File: src/rtl/imem_loader_pkg.sv
// Shared types and constants for the instruction-memory loader.
// Build option IMEM_BYTE_WIDE_EN selects the byte-wide (1024x8) memory target.
package imem_loader_pkg;

  localparam int IMEM_DEPTH_WORDS = 256;
  localparam int IMEM_BYTE_ADDR_W = 10;
  localparam int IMEM_WORD_IDX_W  = IMEM_BYTE_ADDR_W - 2;

`ifdef IMEM_BYTE_WIDE_EN
  typedef enum logic [2:0] {
    ST_IDLE  = 3'd0,
    ST_LOAD  = 3'd1,
    ST_BYTES = 3'd2,
    ST_DONE  = 3'd4
  } loader_state_t;
`else
  typedef enum logic [2:0] {
    ST_IDLE  = 3'd0,
    ST_LOAD  = 3'd1,
    ST_DRAIN = 3'd3,
    ST_DONE  = 3'd4
  } loader_state_t;
`endif

endpackage

File: src/rtl/imem_byte_serializer.sv
// Splits one accepted 32-bit word into four little-endian byte writes.
// Only instantiated when IMEM_BYTE_WIDE_EN is defined.
module imem_byte_serializer
  import imem_loader_pkg::*;
(
  input  logic                        clk,
  input  logic                        reset,
  input  logic                        load,
  input  logic [31:0]                 word,
  input  logic [IMEM_WORD_IDX_W-1:0]  word_idx,
  output logic                        byte_we,
  output logic [IMEM_BYTE_ADDR_W-1:0] byte_addr,
  output logic [7:0]                  byte_data,
  output logic                        last_byte
);

  logic                       active_q, active_d;
  logic [1:0]                 cnt_q, cnt_d;
  logic [31:0]                word_q, word_d;
  logic [IMEM_WORD_IDX_W-1:0] idx_q, idx_d;

  always_comb begin
    active_d = active_q;
    cnt_d    = cnt_q;
    word_d   = word_q;
    idx_d    = idx_q;
    if (load) begin
      active_d = 1'b1;
      cnt_d    = '0;
      word_d   = word;
      idx_d    = word_idx;
    end else if (active_q) begin
      cnt_d = cnt_q + 2'd1;
      if (cnt_q == 2'd3) active_d = 1'b0;
    end
  end

  always_ff @(posedge clk or posedge reset) begin
    if (reset) begin
      active_q <= 1'b0;
      cnt_q    <= '0;
      word_q   <= '0;
      idx_q    <= '0;
    end else begin
      active_q <= active_d;
      cnt_q    <= cnt_d;
      word_q   <= word_d;
      idx_q    <= idx_d;
    end
  end

  always_comb begin
    case (cnt_q)
      2'd0:    byte_data = word_q[7:0];
      2'd1:    byte_data = word_q[15:8];
      2'd2:    byte_data = word_q[23:16];
      default: byte_data = word_q[31:24];
    endcase
  end

  assign byte_we   = active_q;
  assign byte_addr = {idx_q, cnt_q};
  assign last_byte = active_q && (cnt_q == 2'd3);

endmodule

File: src/rtl/imem_loader.sv
// Streams host instruction words into the instruction memory and holds the
// CPU in reset until loading completes. IMEM_BYTE_WIDE_EN selects byte writes.
module imem_loader
  import imem_loader_pkg::*;
#(
  parameter int DEPTH_WORDS = IMEM_DEPTH_WORDS,
  parameter int CNT_W       = 9
) (
  input  logic                        clk,
  input  logic                        reset,
  input  logic                        start,
  input  logic [CNT_W-1:0]            word_count,
  input  logic                        in_valid,
  input  logic [31:0]                 in_data,
  output logic                        in_ready,
  output logic                        mem_we,
  output logic [IMEM_BYTE_ADDR_W-1:0] mem_addr,
  output logic [31:0]                 mem_wdata,
  output logic                        cpu_reset,
  output logic                        busy,
  output logic                        done,
  output logic [CNT_W-1:0]            loaded_count
);

  loader_state_t    state_q, state_d;
  logic [CNT_W-1:0] target_q, target_d;
  logic [CNT_W-1:0] loaded_q, loaded_d;
  logic             in_ready_q, in_ready_d;
  logic             busy_q, busy_d;
  logic             done_q, done_d;
  logic             cpu_reset_q, cpu_reset_d;

  logic [CNT_W-1:0] clamped;
  logic [CNT_W-1:0] loaded_inc;
  logic             accept;

  assign clamped    = (word_count > CNT_W'(DEPTH_WORDS)) ? CNT_W'(DEPTH_WORDS) : word_count;
  assign loaded_inc = loaded_q + CNT_W'(1);
  assign accept     = in_valid && in_ready_q;

`ifdef IMEM_BYTE_WIDE_EN
  logic                        ser_load;
  logic                        ser_last;
  logic                        ser_we;
  logic [IMEM_BYTE_ADDR_W-1:0] ser_addr;
  logic [7:0]                  ser_data;

  imem_byte_serializer u_ser (
    .clk       (clk),
    .reset     (reset),
    .load      (ser_load),
    .word      (in_data),
    .word_idx  (IMEM_WORD_IDX_W'(loaded_q)),
    .byte_we   (ser_we),
    .byte_addr (ser_addr),
    .byte_data (ser_data),
    .last_byte (ser_last)
  );
`else
  logic                        mem_we_q, mem_we_d;
  logic [IMEM_BYTE_ADDR_W-1:0] mem_addr_q, mem_addr_d;
  logic [31:0]                 mem_wdata_q, mem_wdata_d;
`endif

  always_comb begin
    state_d     = state_q;
    target_d    = target_q;
    loaded_d    = loaded_q;
    in_ready_d  = 1'b0;
    busy_d      = busy_q;
    done_d      = done_q;
    cpu_reset_d = cpu_reset_q;
`ifdef IMEM_BYTE_WIDE_EN
    ser_load    = 1'b0;
`else
    mem_we_d    = 1'b0;
    mem_addr_d  = mem_addr_q;
    mem_wdata_d = mem_wdata_q;
`endif
    case (state_q)
      ST_IDLE, ST_DONE: begin
        if (start) begin
          target_d = clamped;
          loaded_d = '0;
          if (clamped == '0) begin
            state_d     = ST_DONE;
            busy_d      = 1'b0;
            done_d      = 1'b1;
            cpu_reset_d = 1'b0;
          end else begin
            state_d     = ST_LOAD;
            in_ready_d  = 1'b1;
            busy_d      = 1'b1;
            done_d      = 1'b0;
            cpu_reset_d = 1'b1;
          end
        end
      end
      ST_LOAD: begin
        in_ready_d = 1'b1;
        if (accept) begin
          loaded_d = loaded_inc;
`ifdef IMEM_BYTE_WIDE_EN
          ser_load   = 1'b1;
          state_d    = ST_BYTES;
          in_ready_d = 1'b0;
`else
          mem_we_d    = 1'b1;
          mem_addr_d  = IMEM_BYTE_ADDR_W'(loaded_q);
          mem_wdata_d = in_data;
          if (loaded_inc == target_q) begin
            state_d    = ST_DRAIN;
            in_ready_d = 1'b0;
          end
`endif
        end
      end
`ifdef IMEM_BYTE_WIDE_EN
      // The final byte write ends at this edge, so release the core here.
      ST_BYTES: begin
        if (ser_last) begin
          if (loaded_q == target_q) begin
            state_d     = ST_DONE;
            busy_d      = 1'b0;
            done_d      = 1'b1;
            cpu_reset_d = 1'b0;
          end else begin
            state_d    = ST_LOAD;
            in_ready_d = 1'b1;
          end
        end
      end
`else
      ST_DRAIN: begin
        state_d     = ST_DONE;
        busy_d      = 1'b0;
        done_d      = 1'b1;
        cpu_reset_d = 1'b0;
      end
`endif
      default: state_d = ST_IDLE;
    endcase
  end

  always_ff @(posedge clk or posedge reset) begin
    if (reset) begin
      state_q     <= ST_IDLE;
      target_q    <= '0;
      loaded_q    <= '0;
      in_ready_q  <= 1'b0;
      busy_q      <= 1'b0;
      done_q      <= 1'b0;
      cpu_reset_q <= 1'b1;
    end else begin
      state_q     <= state_d;
      target_q    <= target_d;
      loaded_q    <= loaded_d;
      in_ready_q  <= in_ready_d;
      busy_q      <= busy_d;
      done_q      <= done_d;
      cpu_reset_q <= cpu_reset_d;
    end
  end

`ifdef IMEM_BYTE_WIDE_EN
  assign mem_we    = ser_we;
  assign mem_addr  = ser_addr;
  assign mem_wdata = {24'h0, ser_data};
`else
  always_ff @(posedge clk or posedge reset) begin
    if (reset) begin
      mem_we_q    <= 1'b0;
      mem_addr_q  <= '0;
      mem_wdata_q <= '0;
    end else begin
      mem_we_q    <= mem_we_d;
      mem_addr_q  <= mem_addr_d;
      mem_wdata_q <= mem_wdata_d;
    end
  end

  assign mem_we    = mem_we_q;
  assign mem_addr  = mem_addr_q;
  assign mem_wdata = mem_wdata_q;
`endif

  assign in_ready     = in_ready_q;
  assign busy         = busy_q;
  assign done         = done_q;
  assign cpu_reset    = cpu_reset_q;
  assign loaded_count = loaded_q;

endmodule

File: config.mk
export PLATFORM = asap7
export DESIGN_NAME = imem_loader
export DESIGN_NICKNAME = d
export VERILOG_FILES = /design/src/rtl/imem_loader_pkg.sv /design/src/rtl/imem_byte_serializer.sv /design/src/rtl/imem_loader.sv
export SDC_FILE = /design/constraint.sdc
export NUM_CORES = 1
export LEC_CHECK = 0
export ABC_AREA = 1
export CAP_MARGIN = 20
export CORE_ASPECT_RATIO = 1.2
export CORE_MARGIN = 1
export CORE_UTILIZATION = 45
export CORNER = BC
export CTS_CLUSTER_SIZE = 10
export DETAILED_ROUTE_END_ITERATION = 6
export DONT_BUFFER_PORTS = 1
export SETUP_SLACK_MARGIN = 5.0
export SYNTH_ARGS = -nofsm -noshare
export SYNTH_HDL_FRONTEND = slang
export SYNTH_SLANG_ARGS = --single-unit
File: constraint.sdc
# times in ps, capacitances in fF
create_clock -name clk -period 280 [get_ports clk]
set_input_delay 70 -clock clk [delete_from_list [all_inputs] [get_ports clk]]
set_output_delay 70 -clock clk [all_outputs]
set_load 10 [all_outputs]
# == Yosys cells after proc, flatten, opt, wreduce, memory -nomap -nowiden ==
# Cells that the tools add are included.
# word_totals
in_bits,45
n_memories,0
latchBits,0
ramBits,0
reg_bits,67
out_inout_bits,56
elab_cells,51
mem_bits_ro,0
# classes
order_cmp,1
reduce_logical,11
div_mod_pow,0
n_mul,0
mux,21
n_addsub,1
bitwise,0
n_eq_ne,7
n_shift,0
# ops
operator,count
two-way mux 9 bit,3
one-hot mux 9 bit (2 select lines),1
two-way mux 3 bit,4
"adder 9 x 1 -> 9 bit, second input constant",1
equality test 9 bit,1
"> comparator 9 bit, second input constant",1
zero test 9 bit,1
two-way mux 1 bit,9
one-hot mux 3 bit (3 select lines),1
"!= test 2 bit, second input constant",3
one-hot mux 1 bit (2 select lines),3
AND reduction 2 bit,3
AND reduction 3 bit,2
nonzero test 2 bit,2
"equality test 3 x 1 -> 1 bit, second input constant",1
"equality test 3 x 2 -> 1 bit, second input constant",1
"equality test 3 bit, second input constant",1
zero test 3 bit,1
OR reduction 2 bit,1
logical AND 1 bit,1

# == Longest topological paths before layout ==
# Gate-level depths: netlist of the first run.
# depth
ltp_word,6
depth_mapped,12
mapped_depth_nobuf,11

# == Least setup slack after synthesis of the first run ==
# No wires, ideal clock.
# synth_path
path_kind,reg-to-reg
startpoint,"reg loaded_q[2], in the netlist loaded_count[2]"
endpoint,"reg in_ready_q, in the netlist in_ready"
setup_ps,15.0
setup_slack_ps,58.4
required_time_ps,265.0
synth_period_minus_slack_ps,221.6
stages_incl_launch_ff,11
path_buffers,0
t_arrival_ps,206.6
path_cell_list,DFFASRHQNx1 INVx2 NAND2x2 NOR2x2 NAND2x2 NAND3x1 NAND2x1 NOR2x1 NAND2x1 OAI21x1 NAND2x2
# synth_via
elab_chain_len,5
# synth_lines
item,line_no,rtl
"start, declared",imem_loader.sv:27,"logic [CNT_W-1:0] loaded_q, loaded_d;"
"start signal, assigned",imem_loader.sv:157,loaded_q <= loaded_d;
adder 9 x 1 -> 9 bit,imem_loader.sv:38,assign loaded_inc = loaded_q + CNT_W'(1);
equality test 9 bit,imem_loader.sv:111,if (loaded_inc == target_q) begin
two-way mux 1 bit,imem_loader.sv:111,
two-way mux 1 bit,imem_loader.sv:101,if (accept) begin
one-hot mux 1 bit (2 select lines),imem_loader.sv:80,case (state_q)
named net in_ready_d,imem_loader.sv:28,"logic in_ready_q, in_ready_d;"
"end signal, assigned",imem_loader.sv:158,in_ready_q <= in_ready_d;
"end, declared",imem_loader.sv:28,
# The timed path passes the listed nets, and every way through them passes these cells.
# A chain may end at the register's enable or synchronous reset.

# == Final worst setup path of the first run ==
# layout_path
startpoint,"reg loaded_q[1], in the netlist loaded_count[1]"
endpoint,"reg in_ready_q, in the netlist in_ready"
# The elaborated chain is that of the path after synthesis.

==> flow_metrics.env, run 1 <==
export IMPL_outcome="finished, final reports clean"
export IMPL_layout_area_overhead_vs_synth_pct=12.1
export IMPL_synth_avg_cell_area_um2=0.140
export IMPL_ys_flop_type="DFFASRHQNx1_ASAP7_75t_R"
export IMPL_detailed_router_s_first_iteration_violation_count=97
export IMPL_synth_area_top_cells="DFFASRHQNx1_ASAP7_75t_R 50%, AND3x1_ASAP7_75t_R 8.0%, AO21x1_ASAP7_75t_R 7.1%, INVx1_ASAP7_75t_R 6.9%, NAND2x1_ASAP7_75t_R 2.8%"
export IMPL_worstMarginPinSlew_ps=92.3
export IMPL_final_layout_setup_total_negative_slack_ps=0
export IMPL_fill_cells=591
export IMPL_synth_area_leader_cell="DFFASRHQNx1_ASAP7_75t_R"
export IMPL_synth_seq_cells=67
export IMPL_dr_total_vias=3336
export IMPL_port_buffers=0
export IMPL_cell_area_after_layout_um2=56.5
export IMPL_cp_cell_sequence="NOR2x2 > NAND2x1 > INVx1 > NAND2x1 > NAND2x1 > XOR2x2 > NOR2x1 > NAND2x1 > OAI21x1 > NAND2x2"
export IMPL_clock_skew_final_ps=3.58
export IMPL_setup_worst_path_end_class="flop"
export IMPL_power_per_cell_area_nw_per_um2=31500
export IMPL_design_core_area_um2=109
export IMPL_grt_max_degree=44
export IMPL_final_net_count=473
export IMPL_layout_drive_gt1_share=0.109
export IMPL_worstSetupStartpointType="flop"
export IMPL_min_delay_path_depth=2
export IMPL_clk_root_buffer_cell="BUFx4_ASAP7_75t_R"
export IMPL_clock_path_buffers=2
export IMPL_cp_data_arrival_time_ps=269
export IMPL_starting_density_of_the_core=0.463
export IMPL_floorplan_die_area_um2=159
export IMPL_detail_route_wl_per_cell_um=1.92
export IMPL_max_cap_violations=0
export IMPL_area_taken_by_multi_input_logic_gates_um2=19.4
export IMPL_drt_total_wl_um=993
export IMPL_cts_num_sinks=67
export IMPL_final_period_minus_worst_setup_slack_ps=237
export IMPL_path_depth=10
export IMPL_postCtsSetupBuffers=0
export IMPL_finalHoldViolations=0
export IMPL_critPathMaxStageDelay_ps=66
export IMPL_grt_setup_unrepaired="no"
export IMPL_grt_overflow=0
export IMPL_area_fraction_of_the_dominant_cell_type_after_synthesis=0.504
export IMPL_yosys_warnings=1
export IMPL_grt_pass1_wl_mm=1.53
export IMPL_path_delay_family="simple AND/OR/NAND/NOR gates"
export IMPL_tritoncts="built"
export IMPL_routabilityCongestion=0.537
export IMPL_final_period_utilization=0.847
export IMPL_antennaDiodeCount=0
export IMPL_timing_reg2reg_worst_path_depth=10
export IMPL_vias_per_cell=6.45
export IMPL_synthArstFlopShare=1.00
export IMPL_yosysUniqueCellTypes=29
export IMPL_worstPathBufferInverterCount=1
export IMPL_chipWidth_um=11.7
export IMPL_placed_area_um2=54.9
export IMPL_clk_latency_ps=47
export IMPL_fp_row_count=42
export IMPL_slew_headroom=0.712
export IMPL_netlist_area_um2=50.4
export IMPL_critical_path_peak_fanout=6
export IMPL_syn_inst=360
export IMPL_min_delay_path_class="in2reg"
export IMPL_grt_util_all_layers=0.0780
export IMPL_final_cells=517
export IMPL_clkTransAtPathRegs_ps=18
export IMPL_crit_top_cell="NAND2x1_ASAP7_75t_R"
export IMPL_power_static_leakage_nw=24.0
export IMPL_h_tree_depth=3
export IMPL_sequential_cell_area_um2=25.4
export IMPL_synth_seq_area_share=0.504
export IMPL_num_io_pins=101
export IMPL_placedCellCount=501
export IMPL_fmax_ghz=4.22
export IMPL_final_antenna_net_count=0
export IMPL_cts_resized_gates=0
export IMPL_worstPathRequired_ps=312
export IMPL_report_final_slew_viol_count=0
export IMPL_first_global_vias=3057
export IMPL_drt_pre_antenna_iters=3
export IMPL_cts_hold_buffers_added=0
export IMPL_cts_inserted_buffers=9
export IMPL_setup_viol=0
export IMPL_drc=0
export IMPL_critical_path_slowest_cell="DFFASRHQNx1_ASAP7_75t_R"
export IMPL_worst_setup_path_type="reg2reg"
export IMPL_hpwlAfterDp_um=743
export IMPL_chipHeight_um=13.6
export IMPL_worst_ir_drop_vdd_v=0.00985
[cells by family after synthesis]
family	synth area share
DFF	0.504
AOI/OAI and AO/OA	0.165
xor gates and xnor gates	0.0159
buffers and inverters	0.110
other	0.00174
and+or+nand+nor	0.204
[layout by cell type (no fill, tap or decap)]
master / n
NAND2x2_ASAP7_75t_R: 4
OAI22x1_ASAP7_75t_R: 1
OAI21x1_ASAP7_75t_R: 12
INVx3_ASAP7_75t_R: 3
AO32x1_ASAP7_75t_R: 8
AND3x1_ASAP7_75t_R: 46
NOR2x1_ASAP7_75t_R: 16
INVx5_ASAP7_75t_R: 2
OR3x1_ASAP7_75t_R: 1
TIELOx1_ASAP7_75t_R: 1
BUFx4_ASAP7_75t_R: 9
TIEHIx1_ASAP7_75t_R: 67
OA21x2_ASAP7_75t_R: 1
XNOR2x2_ASAP7_75t_R: 2
AO22x1_ASAP7_75t_R: 9
INVx2_ASAP7_75t_R: 5
BUFx3_ASAP7_75t_R: 9
BUFx2_ASAP7_75t_R: 1
BUFx12_ASAP7_75t_R: 1
AO21x1_ASAP7_75t_R: 41
NOR3x1_ASAP7_75t_R: 4
AOI21x1_ASAP7_75t_R: 7
NAND3x1_ASAP7_75t_R: 8
DFFASRHQNx1_ASAP7_75t_R: 67
BUFx6f_ASAP7_75t_R: 1
OR4x1_ASAP7_75t_R: 2
INVx1_ASAP7_75t_R: 79
XOR2x2_ASAP7_75t_R: 3
NAND2x1_ASAP7_75t_R: 16
NOR2x2_ASAP7_75t_R: 2
AOI22x1_ASAP7_75t_R: 1
AND2x2_ASAP7_75t_R: 4
[final cells by class]
class / instances / share of cell area
inverter: 84 / 0.0663
clock inverter: 5 / 0.00748
multi-input combinational: 188 / 0.343
sequential: 67 / 0.449
tie: 68 / 0.0526
clock buffer: 11 / 0.0217
tap: 84 / 0.0433
timing repair buffer: 10 / 0.0165
[power by group]
group	total, mW	switching (mW)	internal, mW
logic	0.948	0.716	0.232
registers	0.575	0.0653	0.510
clock network	0.255	0.139	0.116
[final timing paths]
path | start | to | slack [ps]
max in group asynchronous | reset | state_q[2] | 190
min in group asynchronous | reset | mem_wdata[1] | 24
max reg2reg | loaded_count[1] | in_ready | 43
min reg2reg | mem_addr[0] | mem_addr[0] | 41
max | loaded_count[1] | in_ready | 43
min | word_count[3] | target_q[3] | 21
[sequential cells by signal, indices dropped and copies added, names as in the netlist]
| name | count |
|---|---|
| in_ready | 1 |
| mem_we | 1 |
| cpu_reset | 1 |
| state_q | 3 |
| target_q | 9 |
| loaded_count | 9 |
| done | 1 |
| mem_addr | 9 |
| mem_wdata | 32 |
| busy | 1 |
[synthesized netlist by cell type (2+ instances only)]
cell,number
NOR2x1_ASAP7_75t_R,16
AOI21x1_ASAP7_75t_R,7
OR4x1_ASAP7_75t_R,2
INVx2_ASAP7_75t_R,4
XOR2x2_ASAP7_75t_R,3
BUFx8_ASAP7_75t_R,2
AND2x2_ASAP7_75t_R,4
DFFASRHQNx1_ASAP7_75t_R,67
NOR2x2_ASAP7_75t_R,2
BUFx6f_ASAP7_75t_R,3
AO32x1_ASAP7_75t_R,8
AO22x1_ASAP7_75t_R,9
BUFx2_ASAP7_75t_R,13
INVx1_ASAP7_75t_R,80
OAI21x1_ASAP7_75t_R,12
NOR3x1_ASAP7_75t_R,4
NAND2x1_ASAP7_75t_R,16
NAND2x2_ASAP7_75t_R,4
XNOR2x2_ASAP7_75t_R,2
NAND3x1_ASAP7_75t_R,8
AND3x1_ASAP7_75t_R,46
AO21x1_ASAP7_75t_R,41
[per-layer routing]
layer,global-route usage,up-vias,wire length (um)
M7,0,-,0
M6,0,0,0
M5,0.0368,0,66
M4,0.0309,68,97
M3,0.153,216,467
M2,0.164,1836,362
M1,-,1216,-
[through the flow]
step | power [mW] | worst slack (ps) | utilization | hold slack (ps)
finish | 1.78 | 42.8 | 0.519 | 20.8
global route | 1.84 | 36.7 | 0.519 | 18.2
CTS | 1.79 | 42.8 | 0.519 | 19.8
detailed placement | 1.54 | 48.6 | 0.503 | 40.0
global placement | 1.53 | 53.3 | 0.503 | 39.6
floorplan | 1.50 | 33.2 | - | 38.2
Note: power is estimated with default switching activity, not from simulation.
==> run 2, diff against run 1 <==
==> constraint.sdc (replaced) <==
# times in ps, capacitances in fF
create_clock -name clk -period 200 [get_ports clk]
set_input_delay 50 -clock clk [delete_from_list [all_inputs] [get_ports clk]]
set_output_delay 50 -clock clk [all_outputs]
set_load 10 [all_outputs]
==> run 2 against run 1 <==
Compared with the run above: the run now ends with negative setup slack unresolved; cell area grew 5.2%; power increased by 42%; worst hold slack worse by 18 ps; sequential share of layout area shrank 2.2 points.
==> flow_metrics.env, run 2 (same netlist as run 1, synthesis figures left out) <==
export IMPL_outcome="finished with violations"
export IMPL_failed_checks="negative setup slack"
export IMPL_placed_area_um2=56.7
export IMPL_final_net_count=501
export IMPL_tritoncts="built"
export IMPL_critPathMaxStageDelay_ps=50
export IMPL_worstMarginPinSlew_ps=79.1
export IMPL_first_global_vias=3105
export IMPL_cts_inserted_buffers=9
export IMPL_netSwitchingFraction=0.508
export IMPL_final_period_minus_worst_setup_slack_ps=204
export IMPL_critical_path_slowest_cell="DFFASRHQNx1_ASAP7_75t_R"
export IMPL_power_static_leakage_nw=28.0
export IMPL_final_cells=545
export IMPL_floorplan_die_area_um2=159
export IMPL_m2_routed_wirelength_after_detailed_routing_um=357
export IMPL_cell_area_after_layout_um2=59.5
export IMPL_fmax_ghz=4.90
export IMPL_routabilityCongestion=0.536
export IMPL_drt_pre_antenna_iters=4
export IMPL_highest_count_cells_in_the_layout_ignoring_fill_and_taps="74 x INVx1_ASAP7_75t_R, 67 x DFFASRHQNx1_ASAP7_75t_R, 67 x TIEHIx1_ASAP7_75t_R"
export IMPL_num_io_pins=101
export IMPL_power_frac_seq=0.318
export IMPL_grt_util_all_layers=0.0795
export IMPL_finalHoldViolations=0
export IMPL_hpwlAfterDp_um=764
export IMPL_clock_path_buffers=2
export IMPL_fp_row_count=42
export IMPL_clock_skew_final_ps=2.85
export IMPL_design_core_area_um2=109
export IMPL_dpl_worst_slack_ps=-0.749
export IMPL_max_cap_violations=0
export IMPL_h_tree_depth=3
export IMPL_chipHeight_um=13.6
export IMPL_report_final_slew_viol_count=0
export IMPL_worst_ir_drop_vdd_v=0.0121
export IMPL_maxUsedRoutingLayer="M5"
export IMPL_slew_headroom=0.753
export IMPL_clkTransAtPathRegs_ps=15
export IMPL_critical_path_peak_fanout=7
export IMPL_crit_top_cell="NOR2x1_ASAP7_75t_R"
export IMPL_dr_total_vias=3397
export IMPL_grt_pass1_wl_mm=1.58
export IMPL_grt_overflow=0
export IMPL_detailroute_wirelength_m3_um=477
export IMPL_clockPowerShare=0.146
export IMPL_port_buffers=0
export IMPL_final_period_utilization=1.02
export IMPL_power_per_cell_area_nw_per_um2=42500
export IMPL_cp_cell_sequence="BUFx3 > XOR2x2 > NOR2x1 > OAI21x1 > NOR2x1 > NAND2x1 > NOR2x1 > NAND2x1 > OAI21x1 > NAND2x2"
export IMPL_p_sw_mw=1.28
export IMPL_vias_per_cell=6.23
export IMPL_combinationalPowerShare=0.537
export IMPL_wl_m4_um=113
export IMPL_clk_root_buffer_cell="BUFx4_ASAP7_75t_R"
export IMPL_final_antenna_net_count=0
export IMPL_starting_density_of_the_core=0.463
export IMPL_drt_total_wl_mm=1.02
export IMPL_detailed_router_s_first_iteration_violation_count=113
export IMPL_cp_data_arrival_time_ps=237
export IMPL_holdWs_ps=2.80
export IMPL_chipWidth_um=11.7
export IMPL_worstSetupStartpointType="flop"
export IMPL_finalWorstSetupSlack_ps=-4.03
export IMPL_cellInternalPower_mw=1.25
export IMPL_drc=0
export IMPL_antennaDiodeCount=0
export IMPL_worst_setup_path_type="reg2reg"
export IMPL_layout_cells_most_common="INVx1_ASAP7_75t_R"
export IMPL_cts_num_sinks=67
export IMPL_number_of_flip_flops_in_the_largest_register=32
export IMPL_setup_viol=2
export IMPL_worstPathRequired_ps=233
export IMPL_clk_latency_ps=46
export IMPL_placedCellCount=520
export IMPL_grt_setup_unrepaired="yes"
export IMPL_layout_area_overhead_vs_synth_pct=18.0
export IMPL_layout_drive_gt1_share=0.176
export IMPL_min_delay_path_class="in2reg"
export IMPL_setup_worst_path_end_class="flop"
export IMPL_detail_route_wl_per_cell_um=1.87
export IMPL_grt_max_degree=44
[run 2: critical path, delay by kind of cell (launching register included)]
| family | cells | cell delay, ps |
|---|---|---|
| and+or+nand+nor | 6 | 65 |
| DFF | 1 | 50 |
| xor gates and xnor gates | 1 | 28 |
| buffers and inverters | 1 | 25 |
| AOI/OAI and AO/OA | 2 | 22 |
[run 2: power by group through the flow]
stage | clock (mW) | combinational [mW] | sequential [mW]
6_report | 0.369 | 1.36 | 0.804
3_3_place_gp | 0 | 1.35 | 0.815
2_1_floorplan | 0 | 1.30 | 0.804
3_5_place_dp | 0 | 1.36 | 0.817
5_1_grt | 0.392 | 1.41 | 0.813
4_1_cts | 0.374 | 1.36 | 0.805
[run 2: through the flow]
stage	power [mW]	TNS (ps)	utilization
after floorplan	2.10	-21.4	-
after global routing	2.62	-21.8	0.546
final	2.53	-5.00	0.546
after global placement	2.17	0	0.521
after CTS	2.54	-6.38	0.539
after detailed placement	2.18	-0.749	0.521
[run 2: cell type report]
class / instances / area, um^2
Tie cell: 68 / 2.97
Multi-Input combinational cell: 188 / 19.4
Inverter: 84 / 3.85
Sequential cell: 67 / 25.4
Tap cell: 84 / 2.45
Fill cell: 615 / 49.5
Timing Repair Buffer: 38 / 3.65
Clock inverter: 3 / 0.248
Clock buffer: 13 / 1.47
[run 2: path summary, 6_finish.rpt]
| check | start | end | cells past startpoint | slack (ps) |
|---|---|---|---|---|
| min in group asynchronous | reset | mem_wdata[30] | 1 | 4 |
| hold / removal | word_count[5] | target_q[5] | 1 | 3 |
| setup / recovery | loaded_count[0] | in_ready | 10 | -4 |
| hold reg to reg | done | done | 1 | 41 |
| setup reg to reg | loaded_count[0] | in_ready | 10 | -4 |
| max in group asynchronous | reset | loaded_count[4] | 2 | 135 |
[run 2: metal layers]
layer | global-route usage | vias to the layer above
M7 | 0 | -
M6 | 0 | 0
M5 | 0.0405 | 0
M4 | 0.0297 | 65
M3 | 0.150 | 208
M2 | 0.173 | 1852
M1 | - | 1272
[run 2: repair_timing]
action                     4_1_cts  5_1_grt
resized for setup                5        6
hold buffers                     1        3
pin swaps                        3        2
setup buffers                    1        4
setup endpoints to repair        8       35
hold endpoints to repair         1        3
==> run 3, diff against run 2 <==
--- a/config.mk
+++ b/config.mk
@@ -5,7 +5,7 @@
 export SDC_FILE = /design/constraint.sdc
 export NUM_CORES = 1
 export LEC_CHECK = 0
-export ABC_AREA = 1
+export ABC_AREA = 0
 export CAP_MARGIN = 20
 export CORE_ASPECT_RATIO = 1.2
 export CORE_MARGIN = 1
==> run 3 against run 2 <==
Compared with the run above: the flow still finishes with violations (negative setup slack); sequential power rose by 12%; register-to-register slack barely moved; clock skew barely moved; synthesized cell count fell by 5.3%; die area fell by 2.7%; worst hold slack improved by 3.2 ps; clock power rose by 11%; final cell count fell by 4.6%; sequential share of layout area rose by 1.2 points; clock-buffer cell count rose by 2; via count fell by 6.5%.
==> flow_metrics.env, run 3 <==
export IMPL_power_frac_seq=0.311
export IMPL_post_route_util=0.553
export IMPL_outcome="finished with violations"
export IMPL_p_sw_mw=1.37
export IMPL_final_layout_setup_total_negative_slack_ps=-7.83
export IMPL_critical_path_slowest_cell="DFFASRHQNx1_ASAP7_75t_R"
export IMPL_power_static_leakage_nw=29.8
export IMPL_starting_density_of_the_core=0.466
export IMPL_synth_area_leader_cell="DFFASRHQNx1_ASAP7_75t_R"
export IMPL_ys_flop_type="DFFASRHQNx1_ASAP7_75t_R"
export IMPL_min_delay_path_depth=1
export IMPL_min_delay_path_class="in2reg"
export IMPL_critPathMaxStageDelay_ps=50
export IMPL_syn_inst=341
export IMPL_routabilityCongestion=0.554
export IMPL_chipWidth_um=11.5
export IMPL_drt_pre_antenna_iters=2
export IMPL_port_buffers=0
export IMPL_num_io_pins=101
export IMPL_chipHeight_um=13.4
export IMPL_design_core_area_um2=105
export IMPL_cts_inserted_buffers=9
export IMPL_synth_area_top_cells="DFFASRHQNx1_ASAP7_75t_R 52%, OA21x2_ASAP7_75t_R 9.4%, INVx1_ASAP7_75t_R 6.5%, OR2x2_ASAP7_75t_R 6.3%, NAND2x1_ASAP7_75t_R 3.0%"
export IMPL_final_period_minus_worst_setup_slack_ps=205
export IMPL_finalWorstSetupSlack_ps=-5.32
export IMPL_tritoncts="built"
export IMPL_netSwitchingFraction=0.476
export IMPL_hpwlAfterDp_um=699
export IMPL_final_antenna_net_count=0
export IMPL_worstSetupStartpointType="flop"
export IMPL_clock_skew_final_ps=2.87
export IMPL_power_total_mw=2.88
export IMPL_ff2ff_setup_slack_ps=-5
export IMPL_grt_setup_unrepaired="yes"
export IMPL_clockPowerShare=0.143
export IMPL_cp_cell_sequence="OR3x2 > BUFx3 > AOI21x1 > OA211x2 > AND5x2 > AND4x2"
export IMPL_finalHoldViolations=0
export IMPL_combinationalPowerShare=0.547
export IMPL_fp_row_count=41
export IMPL_worstMarginPinSlew_ps=113
export IMPL_path_delay_family="simple AND/OR/NAND/NOR gates"
export IMPL_synth_seq_area_share=0.520
export IMPL_yosys_warnings=1
export IMPL_highest_count_cells_in_the_layout_ignoring_fill_and_taps="67 x DFFASRHQNx1_ASAP7_75t_R, 67 x TIEHIx1_ASAP7_75t_R, 61 x INVx1_ASAP7_75t_R"
export IMPL_worstPathBufferInverterCount=1
export IMPL_drt_total_wl_um=937
export IMPL_cts_num_sinks=67
export IMPL_final_cells=520
export IMPL_clk_root_buffer_cell="BUFx4_ASAP7_75t_R"
export IMPL_failed_checks="negative setup slack"
export IMPL_final_period_utilization=1.03
export IMPL_dpl_worst_slack_ps=-5.50
export IMPL_grt_pass1_wl_mm=1.47
export IMPL_clock_path_buffers=2
export IMPL_report_final_slew_viol_count=0
export IMPL_synth_seq_cells=67
export IMPL_synthArstFlopShare=1.00
export IMPL_grt_max_degree=41
export IMPL_timing_hold_worst_start="word_count[8]"
export IMPL_netlist_area_um2=48.8
export IMPL_synth_common_cells="72 x INVx1_ASAP7_75t_R, 67 x DFFASRHQNx1_ASAP7_75t_R, 45 x OA21x2_ASAP7_75t_R"
export IMPL_layout_drive_gt1_share=0.374
export IMPL_worst_setup_path_type="reg2reg"
export IMPL_slew_headroom=0.645
export IMPL_cellInternalPower_mw=1.51
export IMPL_holdPathEnd="target_q[8]"
export IMPL_cts_hold_buffers_added=0
export IMPL_h_tree_depth=3
export IMPL_cp_data_arrival_time_ps=237
export IMPL_max_cap_violations=0
export IMPL_worstPathRequired_ps=232
export IMPL_setup_worst_path_end_class="flop"
export IMPL_timing_reg2reg_worst_path_depth=6
export IMPL_clkTransAtPathRegs_ps=16
export IMPL_synth_avg_cell_area_um2=0.143
export IMPL_detailed_router_s_first_iteration_violation_count=89
export IMPL_grt_util_all_layers=0.0755
export IMPL_yosysUniqueCellTypes=29
export IMPL_power_per_cell_area_nw_per_um2=49900
export IMPL_critical_path_peak_fanout=6
export IMPL_area_fraction_of_the_dominant_cell_type_after_synthesis=0.520
export IMPL_antennaDiodeCount=0
export IMPL_clk_latency_ps=46
export IMPL_first_global_vias=2976
export IMPL_worst_ir_drop_vdd_v=0.0160
export IMPL_floorplan_die_area_um2=154
export IMPL_layout_area_overhead_vs_synth_pct=18.6
export IMPL_grt_overflow=0
export IMPL_detail_route_wl_per_cell_um=1.80
export IMPL_fmax_ghz=4.87
export IMPL_synth_most_common_cell="INVx1_ASAP7_75t_R"
export IMPL_reg2reg_from="loaded_count[2]"
export IMPL_dr_total_vias=3176
export IMPL_final_net_count=479
export IMPL_number_of_flip_flops_in_the_largest_register=32
export IMPL_r2r_end="state_q[1]"
export IMPL_drc=0
export IMPL_setup_viol=3
export IMPL_vias_per_cell=6.11
export IMPL_placedCellCount=498
[run 3: cell types whose count changed after synthesis, sizes merged, moves of 7 or more]
cell / delta
NAND3: -8
AO32: -7
AO21: -26
OA21: +44
INV: -12
XNOR2: +7
OR3: +7
NOR2: -17
OR2: +36
AND3: -33
AO22: -9
[run 3: per-stage QoR]
| step | hold WS, ps | instance area, um^2 |
|---|---|---|
| global route | 2.98 | 57.9 |
| floorplan | 37.2 | 51.7 |
| finish | 6.02 | 57.9 |
| global placement | 38.1 | 55.0 |
| CTS | 4.79 | 57.3 |
| detailed placement | 38.7 | 55.0 |
[run 3: cells by family (layout without fill, tap and decap cells)]
family | count (synthesis) | in the layout | share of synthesized area
compound gates | 79 | 79 | 0.169
flops | 67 | 67 | 0.520
xor+xnor | 9 | 9 | 0.0296
simple gates | 91 | 91 | 0.173
buf+inv | 93 | 124 | 0.105
other cells | 2 | 68 | 0.00179
[run 3: what timing repair did]
action / in CTS / in global routing
resized for setup: 10 / 6
setup endpoints to repair: 11 / 12
setup buffers: 2 / 3
cloned: 1 / 1
pin swaps: 2 / 3
[run 3: worst max path at each step]
stage / startpoint / end / slack (ps) / cells past startpoint
floorplan: loaded_count[2] / state_q[1] / -9 / 6
global placement: loaded_count[2] / state_q[1] / -3 / 6
detailed placement: loaded_count[2] / state_q[1] / -6 / 6
CTS: loaded_count[3] / state_q[1] / -4 / 6
global route: loaded_count[2] / state_q[1] / -9 / 6
finish: loaded_count[2] / state_q[1] / -5 / 6
[run 3: metal layers]
metal / up-vias / track usage / routed length (um)
M1: 1180 / - / -
M2: 1746 / 0.151 / 341
M3: 186 / 0.147 / 428
M4: 64 / 0.0419 / 105
M5: 0 / 0.0351 / 60
M6: 0 / 0 / 0
M7: - / 0 / 0
[run 3: layout make-up]
| class | instances | area, um^2 |
|---|---|---|
| sequential | 67 | 25.4 |
| fill | 603 | 46.8 |
| clock buffer | 15 | 1.94 |
| tie | 68 | 2.97 |
| tap | 82 | 2.39 |
| multi-input combinational | 179 | 18.2 |
| inverter | 72 | 3.32 |
| timing repair buffer | 37 | 3.59 |
[run 3: power groups by stage]
stage	Clock, mW	Sequential, mW	Combinational [mW]
4_1_cts	0.418	0.898	1.57
2_1_floorplan	0	0.897	1.44
6_report	0.411	0.897	1.58
3_3_place_gp	0	0.909	1.53
5_1_grt	0.432	0.909	1.63
3_5_place_dp	0	0.912	1.54
